===== src/rtl/i2c_pkg.sv =====
// Shared types and constants for the byte-level I2C slave engine.
// Pure declarations: no logic, no latency, no flow control.
package i2c_pkg;

  localparam int BYTE_BITS = 8;
  localparam int ADDR_BITS = 7;

  // bit_cnt value after the last data bit of a byte has been clocked
  localparam logic [3:0] BIT_CNT_FULL = 4'd8;

  typedef enum logic [2:0] {
    IDLE     = 3'd0,
    ADDR     = 3'd1,
    ADDR_ACK = 3'd2,
    WR_DATA  = 3'd3,
    WR_ACK   = 3'd4,
    RD_DATA  = 3'd5,
    RD_ACK   = 3'd6,
    IGNORE   = 3'd7
  } state_t;

  function automatic logic addr_hit(input logic [BYTE_BITS-1:0] addr_byte,
                                    input logic [ADDR_BITS-1:0] slave_addr);
    return addr_byte[BYTE_BITS-1:1] == slave_addr;
  endfunction

endpackage


===== src/rtl/i2c_slave_shifter_if.sv =====
// Bus-side bundle of the I2C slave shifter: synchronized lines, framing pulses, byte data.
// Wires only; tx_req/tx_data form a request/supply pair, no other backpressure.
interface i2c_slave_shifter_if;
  import i2c_pkg::*;

  logic                 sda_i;
  logic                 scl_i;
  logic                 start_detected_i;
  logic                 transfer_in_progress_i;
  logic [BYTE_BITS-1:0] tx_data_i;
  logic                 sda_oe_o;
  logic [BYTE_BITS-1:0] rx_data_o;
  logic                 rx_valid_o;
  logic                 tx_req_o;
  logic                 addr_match_o;
  logic                 rw_o;

  modport slave (
    input  sda_i,
    input  scl_i,
    input  start_detected_i,
    input  transfer_in_progress_i,
    input  tx_data_i,
    output sda_oe_o,
    output rx_data_o,
    output rx_valid_o,
    output tx_req_o,
    output addr_match_o,
    output rw_o
  );

  modport master (
    output sda_i,
    output scl_i,
    output start_detected_i,
    output transfer_in_progress_i,
    output tx_data_i,
    input  sda_oe_o,
    input  rx_data_o,
    input  rx_valid_o,
    input  tx_req_o,
    input  addr_match_o,
    input  rw_o
  );

endinterface


===== src/rtl/scl_edge_detector.sv =====
// SCL edge detector: one-register delay line, rise/fall are combinational off scl_i.
// Edges are reported in the same cycle scl_i changes; no backpressure.
module scl_edge_detector (
  input  logic clk_i,
  input  logic reset_n_i,
  input  logic scl_i,
  output logic scl_rise_o,
  output logic scl_fall_o
);

  logic r_scl_q;

  // Reset to 1 so an idle-high bus does not look like a rising edge.
  always_ff @(posedge clk_i) begin
    if (!reset_n_i) begin
      r_scl_q <= 1'b1;
    end else begin
      r_scl_q <= scl_i;
    end
  end

  assign scl_rise_o = scl_i & ~r_scl_q;
  assign scl_fall_o = ~scl_i & r_scl_q;

endmodule


===== src/rtl/i2c_slave_shifter.sv =====
// Byte-level I2C slave: address match/ACK, write receive, read transmit; outputs registered, one cycle after the SCL edge.
// No stalling: tx_data_i is sampled at the SCL fall that starts a read byte, at least half an SCL period after tx_req_o.
module i2c_slave_shifter
  import i2c_pkg::*;
#(
  parameter logic [ADDR_BITS-1:0] SLAVE_ADDR = 7'h50
) (
  input  logic                 clk_i,
  input  logic                 reset_n_i,
  i2c_slave_shifter_if.slave   i2c_if
);

  logic w_scl_rise;
  logic w_scl_fall;

  scl_edge_detector u_scl_edge (
    .clk_i      (clk_i),
    .reset_n_i  (reset_n_i),
    .scl_i      (i2c_if.scl_i),
    .scl_rise_o (w_scl_rise),
    .scl_fall_o (w_scl_fall)
  );

  state_t               r_state;
  logic [3:0]           r_bit_cnt;
  logic [BYTE_BITS-1:0] r_shift;
  logic                 r_sda_oe;
  logic [BYTE_BITS-1:0] r_rx_data;
  logic                 r_rx_valid;
  logic                 r_tx_req;
  logic                 r_addr_match;
  logic                 r_rw;

  logic [BYTE_BITS-1:0] w_byte_in;
  logic                 w_last_bit;
  logic                 w_byte_open;
  logic                 w_start;
  logic                 w_stop;

  assign w_byte_in   = {r_shift[BYTE_BITS-2:0], i2c_if.sda_i};
  assign w_last_bit  = (r_bit_cnt == (BIT_CNT_FULL - 4'd1));
  assign w_byte_open = (r_bit_cnt < BIT_CNT_FULL);
  assign w_start     = i2c_if.start_detected_i;
  assign w_stop      = ~i2c_if.transfer_in_progress_i;

  always_ff @(posedge clk_i) begin
    if (!reset_n_i) begin
      r_state      <= IDLE;
      r_bit_cnt    <= 4'd0;
      r_shift      <= '0;
      r_sda_oe     <= 1'b0;
      r_rx_data    <= '0;
      r_rx_valid   <= 1'b0;
      r_tx_req     <= 1'b0;
      r_addr_match <= 1'b0;
      r_rw         <= 1'b0;
    end else begin
      r_rx_valid <= 1'b0;
      r_tx_req   <= 1'b0;

      // Start and stop swallow any SCL edge seen in the same cycle.
      if (w_start) begin
        r_state      <= ADDR;
        r_bit_cnt    <= 4'd0;
        r_sda_oe     <= 1'b0;
        r_addr_match <= 1'b0;
      end else if (w_stop) begin
        r_state      <= IDLE;
        r_sda_oe     <= 1'b0;
        r_addr_match <= 1'b0;
      end else begin
        case (r_state)
          IDLE: begin
            r_sda_oe <= 1'b0;
          end

          ADDR: begin
            if (w_scl_rise && w_byte_open) begin
              r_shift   <= w_byte_in;
              r_bit_cnt <= r_bit_cnt + 4'd1;
              if (w_last_bit) begin
                if (addr_hit(w_byte_in, SLAVE_ADDR)) begin
                  r_addr_match <= 1'b1;
                  r_rw         <= w_byte_in[0];
                  r_tx_req     <= w_byte_in[0];
                end else begin
                  r_state <= IGNORE;
                end
              end
            end else if (w_scl_fall && !w_byte_open && r_addr_match) begin
              r_sda_oe <= 1'b1;
              r_state  <= ADDR_ACK;
            end
          end

          // Also entered after a master ACK in a read, to load the next byte.
          ADDR_ACK: begin
            if (w_scl_fall) begin
              r_bit_cnt <= 4'd0;
              if (r_rw) begin
                r_shift  <= i2c_if.tx_data_i;
                r_sda_oe <= ~i2c_if.tx_data_i[BYTE_BITS-1];
                r_state  <= RD_DATA;
              end else begin
                r_sda_oe <= 1'b0;
                r_state  <= WR_DATA;
              end
            end
          end

          WR_DATA: begin
            if (w_scl_rise && w_byte_open) begin
              r_shift   <= w_byte_in;
              r_bit_cnt <= r_bit_cnt + 4'd1;
              if (w_last_bit) begin
                r_rx_data  <= w_byte_in;
                r_rx_valid <= 1'b1;
              end
            end else if (w_scl_fall && !w_byte_open) begin
              r_sda_oe <= 1'b1;
              r_state  <= WR_ACK;
            end
          end

          WR_ACK: begin
            if (w_scl_fall) begin
              r_sda_oe  <= 1'b0;
              r_bit_cnt <= 4'd0;
              r_state   <= WR_DATA;
            end
          end

          RD_DATA: begin
            if (w_scl_rise && w_byte_open) begin
              r_bit_cnt <= r_bit_cnt + 4'd1;
            end else if (w_scl_fall) begin
              if (w_byte_open) begin
                r_shift  <= {r_shift[BYTE_BITS-2:0], 1'b0};
                r_sda_oe <= ~r_shift[BYTE_BITS-2];
              end else begin
                r_sda_oe <= 1'b0;
                r_state  <= RD_ACK;
              end
            end
          end

          RD_ACK: begin
            if (w_scl_rise) begin
              if (!i2c_if.sda_i) begin
                r_tx_req <= 1'b1;
                r_state  <= ADDR_ACK;
              end else begin
                r_state <= IGNORE;
              end
            end
          end

          IGNORE: begin
            r_sda_oe <= 1'b0;
          end

          default: begin
            r_state  <= IDLE;
            r_sda_oe <= 1'b0;
          end
        endcase
      end
    end
  end

  assign i2c_if.sda_oe_o     = r_sda_oe;
  assign i2c_if.rx_data_o    = r_rx_data;
  assign i2c_if.rx_valid_o   = r_rx_valid;
  assign i2c_if.tx_req_o     = r_tx_req;
  assign i2c_if.addr_match_o = r_addr_match;
  assign i2c_if.rw_o         = r_rw;

endmodule


===== src/flat_wrapper.sv =====
// flat-port wrapper written by rule: the top's interface ports become plain ports
module i2c_slave_shifter_flat import i2c_pkg::*;
#(
  parameter logic [ADDR_BITS-1:0] SLAVE_ADDR = 7'h50
)
  (clk_i, reset_n_i, i2c_if_sda_i, i2c_if_scl_i, i2c_if_start_detected_i, i2c_if_transfer_in_progress_i, i2c_if_tx_data_i, i2c_if_sda_oe_o, i2c_if_rx_data_o, i2c_if_rx_valid_o, i2c_if_tx_req_o, i2c_if_addr_match_o, i2c_if_rw_o);
  i2c_slave_shifter_if i2c_if_i ();
  input  logic clk_i;
  input  logic reset_n_i;
  input wire logic [$bits(i2c_if_i.sda_i)-1:0] i2c_if_sda_i;
  input wire logic [$bits(i2c_if_i.scl_i)-1:0] i2c_if_scl_i;
  input wire logic [$bits(i2c_if_i.start_detected_i)-1:0] i2c_if_start_detected_i;
  input wire logic [$bits(i2c_if_i.transfer_in_progress_i)-1:0] i2c_if_transfer_in_progress_i;
  input wire logic [$bits(i2c_if_i.tx_data_i)-1:0] i2c_if_tx_data_i;
  output wire logic [$bits(i2c_if_i.sda_oe_o)-1:0] i2c_if_sda_oe_o;
  output wire logic [$bits(i2c_if_i.rx_data_o)-1:0] i2c_if_rx_data_o;
  output wire logic [$bits(i2c_if_i.rx_valid_o)-1:0] i2c_if_rx_valid_o;
  output wire logic [$bits(i2c_if_i.tx_req_o)-1:0] i2c_if_tx_req_o;
  output wire logic [$bits(i2c_if_i.addr_match_o)-1:0] i2c_if_addr_match_o;
  output wire logic [$bits(i2c_if_i.rw_o)-1:0] i2c_if_rw_o;
  assign i2c_if_i.sda_i = i2c_if_sda_i;
  assign i2c_if_i.scl_i = i2c_if_scl_i;
  assign i2c_if_i.start_detected_i = i2c_if_start_detected_i;
  assign i2c_if_i.transfer_in_progress_i = i2c_if_transfer_in_progress_i;
  assign i2c_if_i.tx_data_i = i2c_if_tx_data_i;
  assign i2c_if_sda_oe_o = i2c_if_i.sda_oe_o;
  assign i2c_if_rx_data_o = i2c_if_i.rx_data_o;
  assign i2c_if_rx_valid_o = i2c_if_i.rx_valid_o;
  assign i2c_if_tx_req_o = i2c_if_i.tx_req_o;
  assign i2c_if_addr_match_o = i2c_if_i.addr_match_o;
  assign i2c_if_rw_o = i2c_if_i.rw_o;
  i2c_slave_shifter #(.SLAVE_ADDR(SLAVE_ADDR)) u_core (.clk_i(clk_i), .reset_n_i(reset_n_i), .i2c_if(i2c_if_i));
endmodule

===== config.mk =====
export PLATFORM = ihp-sg13g2
export DESIGN_NAME = i2c_slave_shifter_flat
export DESIGN_NICKNAME = d
export VERILOG_FILES = /design/src/rtl/i2c_pkg.sv /design/src/rtl/i2c_slave_shifter_if.sv /design/src/rtl/scl_edge_detector.sv /design/src/rtl/i2c_slave_shifter.sv /design/src/flat_wrapper.sv
export SDC_FILE = /design/constraint.sdc
export NUM_CORES = 1
export LEC_CHECK = 0
export ABC_AREA = 0
export ABC_CLOCK_PERIOD_IN_PS = 3450
export BUFFER_PORTS_ARGS = -buffer_cell sg13g2_buf_1
export CAP_MARGIN = 5
export CORE_MARGIN = 22
export CORE_UTILIZATION = 64
export CTS_BUF_LIST = sg13g2_buf_8
export DETAILED_ROUTE_END_ITERATION = 8
export PLACE_DENSITY = 0.89
export SLEW_MARGIN = 20
export SYNTH_ARGS = -nofsm -noshare
export SYNTH_HDL_FRONTEND = slang
export SYNTH_HIERARCHICAL = 1
export SYNTH_SLANG_ARGS = --single-unit

===== constraint.sdc =====
create_clock -name clk_i -period 3.45 [get_ports clk_i]
set_input_delay 0 -clock clk_i [delete_from_list [all_inputs] [get_ports clk_i]]
set_output_delay 0 -clock clk_i [all_outputs]
set_load 0.03 [all_outputs]

[Word level (Yosys, flattened, before mapping)]
Index checks and enable logic that the tools add are counted.
Operators by class
  $add $sub $neg: 1
  order comparisons: 1
  equal/unequal tests: 39
  muxes and demuxes: 45
  bitwise gates (word level): 11
  reduce and logical (&&, ||, !) cells: 24
Operators by type and width (number)
  $mux 3: 14
  $mux 7: 6
  $reduce_and 12->1: 2
  $ne 2x1->1 const B: 11
  $pmux 7 s3: 1
  $ne 4x3->1 const B: 5
  $mux 1: 18
  $pmux 3 s6: 1
  $reduce_and 9->1: 2
  $eq 3x3->1 const B: 4
  $ne 4x4->1 const B: 3
  $reduce_bool 6->1: 2
  $not 1->1: 9
  $mux 4: 2
  $ne 2x2->1 const B: 4
  $ne 8x2->1 const B: 1
  $pmux 4 s2: 1
  $reduce_and 4->1: 2
  $reduce_or 2->1: 4
  $eq 7x7->1 const B: 1
  $eq 3x2->1 const B: 2
  $pmux 1 s6: 1
  $reduce_and 6->1: 1
  $reduce_or 3->1: 2
  other kinds (19): 22
Storage, ports and cells
  register bits: 28
  bits of input ports: 14
  output and inout port bits: 13
  logic and storage cells: 132

[Longest topological paths before layout]
Gate-level depths: netlist (run 1).
  depth after elaboration: 9
  depth in mapped cells: 7
  gate-level depth less buffers: 6

[Cells and area by module]
The synthesis (run 1) kept the hierarchy.
By module, submodules not included
  i2c_slave_shifter: instances 1, cells each 203, area each 3104.2 um^2, sequential area each 1322.7 um^2
  scl_edge_detector: instances 1, cells each 5, area each 90.7 um^2, sequential area each 49.0 um^2

[Worst setup path after synthesis (run 1)]
Ideal clock, no wire load.
  kind: reg-to-reg
  start point: register u_core.u_scl_edge.r_scl_q
  end point: register u_core.r_shift[0]
  library setup time: 0.124 ns
  arrival: 1.011 ns
  data required time: 3.326 ns
  path slack: 2.314 ns
  stages on the path, launching flop included: 8
  path buffers: 1
  clock period less this slack: 1.136 ns
  cells stage by stage: dfrbpq_1 -> nor2b_2 -> nor2b_2 -> nor2_2 -> or4_1 -> buf_4 -> or4_1 -> a21oi_2
On the way
  cells in the longest elaborated chain, start to end: 5
  elaborated cells between the ends (all ways): 9
  those cells by class: 4 x eq/ne; 3 x bitwise; 2 x reduce/logical
Ends and longest elaborated chain
  start: declaration: line scl_edge_detector.sv:11  | logic r_scl_q;
  start signal: assignment: line scl_edge_detector.sv:18  | r_scl_q <= scl_i;
  $not 1->1 (*): line scl_edge_detector.sv:22  | assign scl_rise_o = scl_i & ~r_scl_q;
  $and 1x1->1 (*): line scl_edge_detector.sv:22
  net u_core.w_scl_rise: line i2c_slave_shifter.sv:13  | logic w_scl_rise;
  $logic_and 1x1->1 (*): line i2c_slave_shifter.sv:78, i2c_slave_shifter.sv:112, i2c_slave_shifter.sv:134
  $ne 2x2->1 (no source line) or $ne 2x1->1 (tied branches)
  $reduce_and 9->1 (no source line) (*)
  end signal: assignment: line i2c_slave_shifter.sv:79  | r_shift <= w_byte_in;
  end signal: assignment: line i2c_slave_shifter.sv:113  | r_shift <= w_byte_in;
  end signal: assignment: line i2c_slave_shifter.sv:138  | r_shift <= {r_shift[BYTE_BITS-2:0], 1'b0};
  end: declaration: line i2c_slave_shifter.sv:26  | logic [BYTE_BITS-1:0] r_shift;
The timed path passes the listed nets; every way through them passes the cells marked *.
A chain may end at the register's enable or synchronous reset.

[Worst setup path after layout (run 1)]
  start point: register u_core.r_state[0]
  end point: register u_core.r_shift[0]
On the way
  cells in the longest elaborated chain, start to end: 4
  elaborated cells between the ends (all ways): 14
  those cells by class: 10 x eq/ne; 1 x mux; 3 x reduce/logical
Ends and longest elaborated chain
  start: declaration: line i2c_slave_shifter.sv:24  | state_t r_state;
  start signal: assignment: line i2c_slave_shifter.sv:48  | r_state <= IDLE;
  start signal: assignment: line i2c_slave_shifter.sv:63  | r_state <= ADDR;
  start signal: assignment: line i2c_slave_shifter.sv:68  | r_state <= IDLE;
  $eq 3x1->1 or $eq 3x2->1 (tied branches): line i2c_slave_shifter.sv:72  | case (r_state)
  $reduce_or 2->1 (no source line)
  $ne 2x1->1 (no source line) or $reduce_bool 3->1 (tied branches)
  $reduce_and 9->1 (no source line)
  end signal: assignment: line i2c_slave_shifter.sv:79
  end signal: assignment: line i2c_slave_shifter.sv:101  | r_shift <= i2c_if.tx_data_i;
  end signal: assignment: line i2c_slave_shifter.sv:113
Several ways; a longest one is shown, not always the timed one.

==> summary.md, run 1 <==
| Metric | Value |
|---|---|
| Post-synthesis simple-gate area fraction | 28.7% |
| End of the worst register-to-register path | u_core/r_shift[0] |
| CP required | 3.47 ns |
| Max_cap viols | 0 |
| Die span in y | 115 µm |
| Cts bufs inserted | 5 |
| Leakage | 85.8 nW |
| Critical path class | flip-flop to flip-flop |
| Crit share post-route | 42.1% |
| Initial antenna violation count | 0 |
| Worst r2r src | u_core/r_state[0] |
| Maximum clock rate | 0.689 GHz |
| Sequence of cells on the critical path | buf_1 > buf_1 > or2_1 > nand3_1 > or4_1 > or4_1 > a21oi_2 |
| Die W | 115 µm |
| Max-fanout violation count | 0 |
| DR WL Metal3 | 2.87 mm |
| Mapped Cells | 208 |
| Root Driver | buf_8 |
| Pwr dens | 187 nW/µm² |
| Sink Count | 28 |
| Post-DR vias/cell | 6.42 |
| Clk pin slew, worst setup/hold paths | 0.03 ns |
| Hold path startpoint | i2c_if_scl_i |
| Share of layout cells above drive strength 1 | 6.04% |
| Die Footprint | 13100 µm² |
| CP delay by family, top | simple AND/OR/NAND/NOR gates |
| Multi-input logic area | 1610 µm² |
| Clk_skew | 0.00560 ns |
| Critical Path AT | 1.48 ns |
| IO Pins | 27 |
| Fill count | 241 |
| TritonCTS clock tree | done |
| # hold bufs at CTS | 0 |
| Ant diodes | 0 |
| Tmin final | 1.45 ns |
| RSZ-0062 raised after global routing | false |
| Post-DRT Antenna Nets | 0 |
| GRT Total Usage | 6.52% |
| Nets | 281 |
| Routed via count | 1700 |
| First-pass DRT Iterations | 4 |
| Commonest non-fill, non-tap cells in the layout | buf_1, dfrbpq_1, tiehi |
| Reg2reg path depth | 7 |
| Largest net degree at the start of global routing | 9 |
| Dpl cell area | 3490 µm² |
| Post-synthesis compound-gate area fraction | 16.7% |
| Num rows | 18 |
| Longest Clk Path Bufs | 2 |
| Core area | 4800 µm² |
| Hold Path Class | primary input to flip-flop |
| Status | completed |
| Mean Syn Cell Area | 15.4 µm² |
| Relative slew slack | 88.9% |
| Final setup violation count | 0 |
| Final-report hold violation count | 0 |
| Overflow after GRT | 0 |
| Largest family of logic cells by synthesized area | simple AND/OR/NAND/NOR gates |
| Number of port buffers | 26 |
| Post-synth cell types | 33 |
| DR DRC count | 0 |
| Xor/xnor share of the synthesized area | 0.454% |
| Gp weighted congestion | 0.492 |
| CP max stage cell | or4_1 |
| Netlist Area Pre-Place | 3200 µm² |
| DRT iter0 DRCs | 192 |
| WHS | 0.0419 ns |
| Latest clock arrival within the worst-skew pair | 0.15 ns |
| Post-cts resize count | 0 |
| Buf+Inv Stages, Crit Path | 2 |
| Post-DP HPWL | 4.53 mm |
| Area occupied by registers | 1370 µm² |
| Yosys warning total | 5 |
| Seq/Total Area, Yosys | 42.9% |
| Vias in the first global route | 1611 |
| H-tree depth | 2 |
| Routed wire length | 5.91 mm |
| Worst-Margin Slew | 0.277 ns |
| Worst setup EP type | flip-flop |
| Synthesis-stage register bit count | 28 |
| Initial Util | 66.6% |
| Fin area | 3610 µm² |
| Syn-to-layout area delta | 12.9% |
| Maximum VDD drop | 0.00202 V |
| Setup Buffers After CTS | 0 |
| Routed wl Metal4 | 384 µm |
| First-pass GRT wire length | 9.37 mm |
| Crit path largest cell delay | 0.29 ns |
| Hold EP | u_core/u_scl_edge/r_scl_q |
| CP max FO | 8 |
| Metal2 WL | 2.65 mm |
| Synth Flop Type | dfrbpq_1 |
| Max-slew violations | 0 |
| Reg2reg setup slack | 2.00 ns |
| Final setup TNS | 0 ns |
| Post-synthesis mux area share | 4.54% |
| Commonest non-fill, non-tap cell in the layout | buf_1 |
| Post-DR wirelength/cell | 22.3 µm |
| WHS Path Cells | 2 |
| Well Taps | 0 |
| Worst Setup Start Kind | flip-flop |
==> how the worst max path moves through the flow <==
| stage | start | end | cells after the start |
|---|---|---|---|
| finish | u_core/r_state[0] | u_core/r_shift[0] | 7 |
| global route | u_core/r_state[0] | u_core/r_shift[0] | 7 |
| CTS | u_core/r_state[0] | u_core/r_shift[0] | 7 |
| detailed placement | u_core/r_state[0] | u_core/r_shift[0] | 7 |
| global placement | u_core/r_state[0] | u_core/r_shift[0] | 7 |
| floorplan | u_core/u_scl_edge/r_scl_q | u_core/r_shift[0] | 7 |
==> flip-flops by register name (all words and copies together) (netlist names) <==
name	count
u_core/r_bit_cnt	4
u_core/i2c_if.rx_valid_o	1
u_core/i2c_if.tx_req_o	1
u_core/r_state	3
u_core/i2c_if.rw_o	1
u_core/i2c_if.addr_match_o	1
u_core/r_shift	7
u_core/u_scl_edge/r_scl_q	1
u_core/i2c_if.sda_oe_o	1
u_core/i2c_if.rx_data_o	8
==> worst register-to-register path: stages, from the launching register on <==
cell and delay (ns):
dfrbpq_1 0.21, buf_1 0.15, buf_1 0.17, or2_1 0.11
nand3_1 0.11, or4_1 0.29, or4_1 0.23, a21oi_2 0.06
==> Yosys cell counts, types with 4 or more instances <==
| cell type | n | area share, % |
|---|---|---|
| nor3_1 | 18 | 5.1 |
| buf_8 | 4 | 3.0 |
| nor2b_2 | 4 | 1.6 |
| nand4_1 | 4 | 1.4 |
| nor2b_1 | 4 | 1.1 |
| nor2_1 | 12 | 2.7 |
| a21oi_1 | 21 | 6.0 |
| nand3_1 | 6 | 1.7 |
| mux2_1 | 8 | 4.5 |
| and2_1 | 4 | 1.1 |
| o21ai_1 | 20 | 5.7 |
| nand2b_1 | 13 | 3.7 |
| inv_1 | 8 | 1.4 |
| a22oi_1 | 6 | 2.0 |
| dfrbpq_1 | 28 | 43 |
| nand2_1 | 15 | 3.4 |
==> power breakdown <==
part / switching (W) / total [W] / internal, W
registers: 0.00000298 / 0.000447 / 0.000444
clock network: 0.0000758 / 0.000183 / 0.000107
logic: 0.0000276 / 0.0000440 / 0.0000164
==> logic make-up after synthesis <==
group	Yosys count
and+or+nand+nor	97
AOI/OAI and AO/OA	54
DFF	28
buffers and inverters	18
muxes	8
other	2
xor gates and xnor gates	1
==> final cells by class <==
cell class	instances	area share, %
inverters	8	1.21
clock buffers	5	3.27
flip-flops and latches	28	38.0
repair buffers	36	7.24
tie cells	28	5.63
multi-input cells	160	44.6
==> per-layer routing <==
metal | up-vias | global-route usage, % | share of wire (%)
Metal4 | 0 | 0 | 6.5
Metal1 | 849 | - | -
Metal2 | 777 | 15.5 | 45
Metal3 | 74 | 11.1 | 49
Metal5 | - | 0 | 0
==> stage by stage <==
stage	cells	total power, W	utilization (%)	setup WS [ns]
2_1_floorplan	234	0.000483	-	2.31
3_3_place_gp	260	0.000492	72.7	2.10
3_5_place_dp	260	0.000493	72.7	2.04
4_1_cts	265	0.000674	75.2	2.01
5_1_grt	265	0.000689	75.2	1.92
6_report	265	0.000674	75.2	2.00
Power figures use the tool's default switching activity.
==> run 2: changes to the inputs <==
Settings changed: ABC_CLOCK_PERIOD_IN_PS 3450 to 1420, CORE_UTILIZATION 64 to 59, PLACE_DENSITY 0.89 to 0.83.
Clock period 3.45 ns to 1.42 ns, I/O delays scaled along.
==> summary.md, run 2 (synthesis gave the netlist of run 1 again) <==
| Metric | Value |
|---|---|
| Sequence of cells on the critical path | nor2b_2 > nor2b_1 > o21ai_1 > a22oi_1 > nand3_1 > a221oi_1 |
| Post-cts resize count | 0 (unchanged) |
| Core area | 5270 µm² (+9.9%) |
| First-pass GRT wire length | 9.24 mm (-1.4%) |
| Maximum clock rate | 0.776 GHz (+13%) |
| Post-DR wirelength/cell | 21.0 µm (-6.0%) |
| Die W | 118 µm (+2.6%) |
| GRT Total Usage | 5.96% (-0.56 points) |
| Overflow after GRT | 0 (unchanged) |
| Routed wire length | 5.68 mm (-3.8%) |
| Clk_skew | 0.00365 ns (-0.00195 ns) |
| Leakage | 114 nW (+33%) |
| Vias in the first global route | 1579 (-2.0%) |
| Critical Path AT | 1.29 ns (-0.19 ns) |
| Final setup TNS | 0 ns (unchanged) |
| Pwr dens | 446 nW/µm² (+140%) |
| Crit share post-route | 90.8% (+49 points) |
| Commonest non-fill, non-tap cells in the layout | buf_1, dfrbpq_1, tiehi |
| Root Driver | buf_8 |
| Die span in y | 118 µm (+2.6%) |
| Max-fanout violation count | 0 (unchanged) |
| Status | completed |
| Initial Util | 60.6% (-6.0 points) |
| Crit path largest cell delay | 0.22 ns (-0.07 ns) |
| H-tree depth | 2 (unchanged) |
| Sink Count | 28 (unchanged) |
| Initial antenna violation count | 0 (unchanged) |
| IO Pins | 27 (unchanged) |
| Gp weighted congestion | 0.504 (+2.5%) |
| Relative slew slack | 89.4% (+0.43 points) |
| Post-DRT Antenna Nets | 0 (unchanged) |
| WHS Path Cells | 2 (unchanged) |
| Syn-to-layout area delta | 14.4% |
| Worst setup EP type | flip-flop |
| Number of port buffers | 26 (unchanged) |
| Share of layout cells above drive strength 1 | 6.27% (+0.24 points) |
| Well Taps | 0 (unchanged) |
| Num rows | 19 (+1) |
| Critical path class | flip-flop to flip-flop |
| Max-slew violations | 0 (unchanged) |
| Die Footprint | 13800 µm² (+5.2%) |
| Ant diodes | 0 (unchanged) |
| Post-DR vias/cell | 5.85 (-8.8%) |
| Metal2 WL | 2.95 mm (+11%) |
| Max_cap viols | 0 (unchanged) |
| Reg2reg path depth | 6 (-1) |
| Longest Clk Path Bufs | 2 (unchanged) |
| CP required | 1.42 ns (-2.05 ns) |
| Final-report hold violation count | 0 (unchanged) |
| Hold Path Class | primary input to flip-flop |
| Setup Buffers After CTS | 0 (unchanged) |
| DRT iter0 DRCs | 105 (-45%) |
| Max reg flops | 8 (unchanged) |
| RSZ-0062 raised after global routing | false |
| Dpl cell area | 3540 µm² (+1.3%) |
| DR DRC count | 0 (unchanged) |
| Fin worst setup slack | 0.131 ns (-1.87 ns) |
| Worst-Margin Slew | 0.266 ns (-0.0108 ns) |
| Latest clock arrival within the worst-skew pair | 0.15 ns (about the same) |
| Nets | 287 (+2.1%) |
| Place WS | 0.155 ns (-1.89 ns) |
| Routed wl Metal4 | 157 µm (-59%) |
| Routed via count | 1585 (-6.8%) |
| DR WL Metal3 | 2.58 mm (-10%) |
| Tmin final | 1.29 ns (-0.164 ns) |
| Commonest non-fill, non-tap cell in the layout | buf_1 |
| First-pass DRT Iterations | 4 (unchanged) |
| TritonCTS clock tree | done |
| Final design utilization | 69.3% (-5.9 points) |
| Final setup violation count | 0 (unchanged) |
| Cts bufs inserted | 5 (unchanged) |
| Maximum VDD drop | 0.0130 V (+540%) |
| WHS | 0.0455 ns (+0.00360 ns) |
| Post-DP HPWL | 4.55 mm (+0.57%) |
| Clk pin slew, worst setup/hold paths | 0.03 ns (about the same) |
| Worst Setup Start Kind | flip-flop |
| CP max FO | 7 (-1) |
| CP max stage cell | a22oi_1 |
| Fin area | 3650 µm² (+1.3%) |
| Largest net degree at the start of global routing | 9 (unchanged) |
| # hold bufs at CTS | 0 (unchanged) |
[run 2: power breakdown]
part / switching [W] / internal [W]
Clock: 0.000178 / 0.000260
Combinational: 0.0000642 / 0.0000406
Sequential: 0.00000817 / 0.00108
[run 2: metrics by stage]
| stage | total power (W) | cells |
|---|---|---|
| after floorplan | 0.00117 | 234 |
| after global placement | 0.00120 | 266 |
| after detailed placement | 0.00120 | 266 |
| after CTS | 0.00164 | 271 |
| after global routing | 0.00168 | 271 |
| final | 0.00163 | 271 |
[run 2: worst paths after layout]
path,startpoint,end,slack [ns]
worst max-delay path,u_core/u_scl_edge/r_scl_q,u_core/r_state[1],0.13
worst min-delay path,i2c_if_scl_i,u_core/u_scl_edge/r_scl_q,0.05
worst max register to register,u_core/u_scl_edge/r_scl_q,u_core/r_state[1],0.13
worst min register to register,u_core/i2c_if.sda_oe_o,u_core/i2c_if.sda_oe_o,0.30
[run 2: cell type report]
class	instances	area [µm²]
Fill cell	281	1620
Multi-Input combinational cell	160	1610
Sequential cell	28	1370
Timing Repair Buffer	42	307
Tie cell	28	203
Clock buffer	5	118
Inverter	8	43.5
[run 2: per-layer routing]
layer	up-vias	GRT usage [%]	part of all wire, %
Metal1	859	-	-
Metal2	692	15.1	52
Metal3	34	9.46	45
Metal4	0	0	2.8
Metal5	-	0	0
[run 2: critical path: cells and delay by family, from the launching register on]
| family | cells | cell delay (ns) |
|---|---|---|
| compound gates | 3 | 0.49 |
| simple gates | 3 | 0.46 |
| flops | 1 | 0.19 |
==> run 3: changes to the inputs <==
Settings changed: SETUP_SLACK_MARGIN from default to 0.3.
==> summary.md, run 3 (synthesis gave the netlist of run 1 again) <==
| Metric | Value |
|---|---|
| Clk_skew | 0.00665 ns (+0.00300 ns) |
| Gp weighted congestion | 0.502 (-0.32%) |
| CP max FO | 5 (-2) |
| Post-DRT Antenna Nets | 0 (unchanged) |
| Leakage | 98.4 nW (-14%) |
| IO Pins | 27 (unchanged) |
| Commonest non-fill, non-tap cells in the layout | buf_1, tiehi, dfrbpq_1 |
| Sequential share of power | 65.1% (-1.6 points) |
| Vias in the first global route | 1720 (+8.9%) |
| Clk pin slew, worst setup/hold paths | 0.03 ns (about the same) |
| WHS | 0.0706 ns (+0.0251 ns) |
| Routed via count | 1969 (+24%) |
| Pint | 0.00139 W (+0.90%) |
| Clk pwr share | 27.0% (about the same) |
| Root Driver | buf_8 |
| Largest net degree at the start of global routing | 9 (unchanged) |
| Syn-to-layout area delta | 29.0% |
| Nets | 317 (+10%) |
| CP startpoint | u_core/u_scl_edge/r_scl_q |
| Final setup TNS | 0 ns (unchanged) |
| TritonCTS clock tree | done |
| P_sw | 0.000281 W (+12%) |
| Maximum clock rate | 0.791 GHz (+1.9%) |
| DR DRC count | 0 (unchanged) |
| Fill count | 217 (-23%) |
| Final-report hold violation count | 0 (unchanged) |
| Overflow after GRT | 0 (unchanged) |
| Final setup violation count | 0 (unchanged) |
| Die span in y | 118 µm (unchanged) |
| Die Footprint | 13800 µm² (unchanged) |
| Num rows | 19 (unchanged) |
| Critical Path AT | 1.28 ns (about the same) |
| DRT iter0 DRCs | 229 (+120%) |
| CP max stage cell | nor2b_2 |
| Cell Count, Final, Fillers Out | 301 (+11%) |
| Max-slew violations | 0 (unchanged) |
| Longest Clk Path Bufs | 2 (unchanged) |
| H-tree depth | 2 (unchanged) |
| Critical path class | flip-flop to flip-flop |
| Ant diodes | 0 (unchanged) |
| Relative slew slack | 90.2% (+0.84 points) |
| Worst setup EP type | flip-flop |
| Sink Count | 28 (unchanged) |
| Initial antenna violation count | 0 (unchanged) |
| Share of layout cells above drive strength 1 | 22.3% (+16 points) |
| Number of port buffers | 26 (unchanged) |
| Die W | 118 µm (unchanged) |
| Worst r2r src | u_core/u_scl_edge/r_scl_q |
| CP required | 1.44 ns (+0.02 ns) |
| Switching part of the total power | 16.8% (+1.4 points) |
| GRT Total Usage | 6.59% (+0.63 points) |
| Latest clock arrival within the worst-skew pair | 0.15 ns (about the same) |
| Maximum VDD drop | 0.00515 V (-60%) |
| Cts bufs inserted | 5 (unchanged) |
| Post-DR wirelength/cell | 25.7 µm (+23%) |
| Initial Util | 60.6% (unchanged) |
| Routed wire length | 7.75 mm (+36%) |
| Hold Path Class | primary input to flip-flop |
| Max reg flops | 8 (unchanged) |
| Sequence of cells on the critical path | nor2b_2 > nor2b_2 > buf_2 > nand3_1 > buf_1 > nor2_1 > a21oi_1 > nor2_1 |
| Core area | 5270 µm² (unchanged) |
| Pwr dens | 406 nW/µm² (-9.1%) |
| Crit path largest cell delay | 0.20 ns (-0.02 ns) |
| Gate power share | 7.9% (+1.5 points) |
| Worst-Margin Slew | 0.245 ns (-0.0212 ns) |
| Max_cap viols | 0 (unchanged) |
| Worst Setup Start Kind | flip-flop |
| Max-fanout violation count | 0 (unchanged) |
| Placed insts | 263 (-1.1%) |
| Status | completed |
| Well Taps | 0 (unchanged) |
| First-pass DRT Iterations | 4 (unchanged) |
| Post-DP HPWL | 4.57 mm (+0.48%) |
| Post-DR vias/cell | 6.54 (+12%) |
| First-pass GRT wire length | 10.3 mm (+12%) |
| Commonest non-fill, non-tap cell in the layout | buf_1 |
| Hold path startpoint | i2c_if_scl_i |
| Tmin final | 1.26 ns (-0.0241 ns) |
| Crit share post-route | 89.1% (-1.7 points) |
| RSZ-0062 raised after global routing | true |
run 3: cell types whose count changed in the layout (fill, tap and decap cells not counted), moves of 8 or more:
cell | before | now
buf_2 | 1 | 12
nand2_2 | 1 | 9
nor3_1 | 18 | 9
nor3_2 | 0 | 9
buf_1 | 41 | 55
nand2_1 | 15 | 7
run 3: area by class of cell:
cell class                      count  area (µm²)  share of cell area [%]
Tie cell                           28         203                    4.93
Inverter                            8        45.4                    1.10
Timing Repair Buffer               72         617                    15.0
Sequential cell                    28        1380                    33.5
Clock buffer                        5         118                    2.86
Multi-Input combinational cell    160        1760                    42.7
run 3: power by group through the flow:
| stage | Clock, W | Sequential, W | Combinational [W] |
|---|---|---|---|
| after global routing | 0.000488 | 0.00109 | 0.000143 |
| after floorplan | 0 | 0.00109 | 0.0000803 |
| after global placement | 0 | 0.00110 | 0.000102 |
| after CTS | 0.000448 | 0.00109 | 0.000110 |
| after detailed placement | 0 | 0.00110 | 0.000103 |
| final | 0.000452 | 0.00109 | 0.000132 |
run 3: layer usage:
layer | wire length, µm | part of all wire, % | GRT usage (%) | up-vias
Metal2 | 3600 | 46 | 16.9 | 875
Metal3 | 3040 | 39 | 10.2 | 165
Metal4 | 1070 | 14 | 0.173 | 7
Metal1 | - | - | - | 922
Metal5 | 28 | 0.36 | 0 | -
run 3: path summary, 6_finish.rpt:
path / endpoint / depth (start not counted) / slack (ns)
setup / recovery: u_core/i2c_if.tx_req_o / 8 / 0.16
hold / removal: u_core/u_scl_edge/r_scl_q / 2 / 0.07
setup reg to reg: u_core/i2c_if.tx_req_o / 8 / 0.16
hold reg to reg: u_core/i2c_if.sda_oe_o / 2 / 0.31
run 3: critical path, delay by kind of cell, from the launching register on:
family                 cells  cell delay, ns
AO/OA/AOI/OAI              1            0.11
flip-flops                 1            0.19
buffers and inverters      2            0.25
AND/OR/NAND/NOR            5            0.58
run 3: what timing repair did:
action                     4_1_cts  5_1_grt
pin swaps                       11       35
hold buffers                     0        0
setup buffers                   17       16
gates resized for setup         10       35
cloned                           0        0
setup endpoints to repair       20       25
run 3: stage by stage:
step	area, µm²	util (%)	total power (W)	worst slack [ns]
after floorplan	3390	-	0.00117	0.304
after global placement	3520	66.7	0.00120	0.179
after detailed placement	3520	66.7	0.00120	0.168
after CTS	3820	72.3	0.00165	0.295
after global routing	4120	78.2	0.00172	0.104
final	4120	78.2	0.00167	0.155
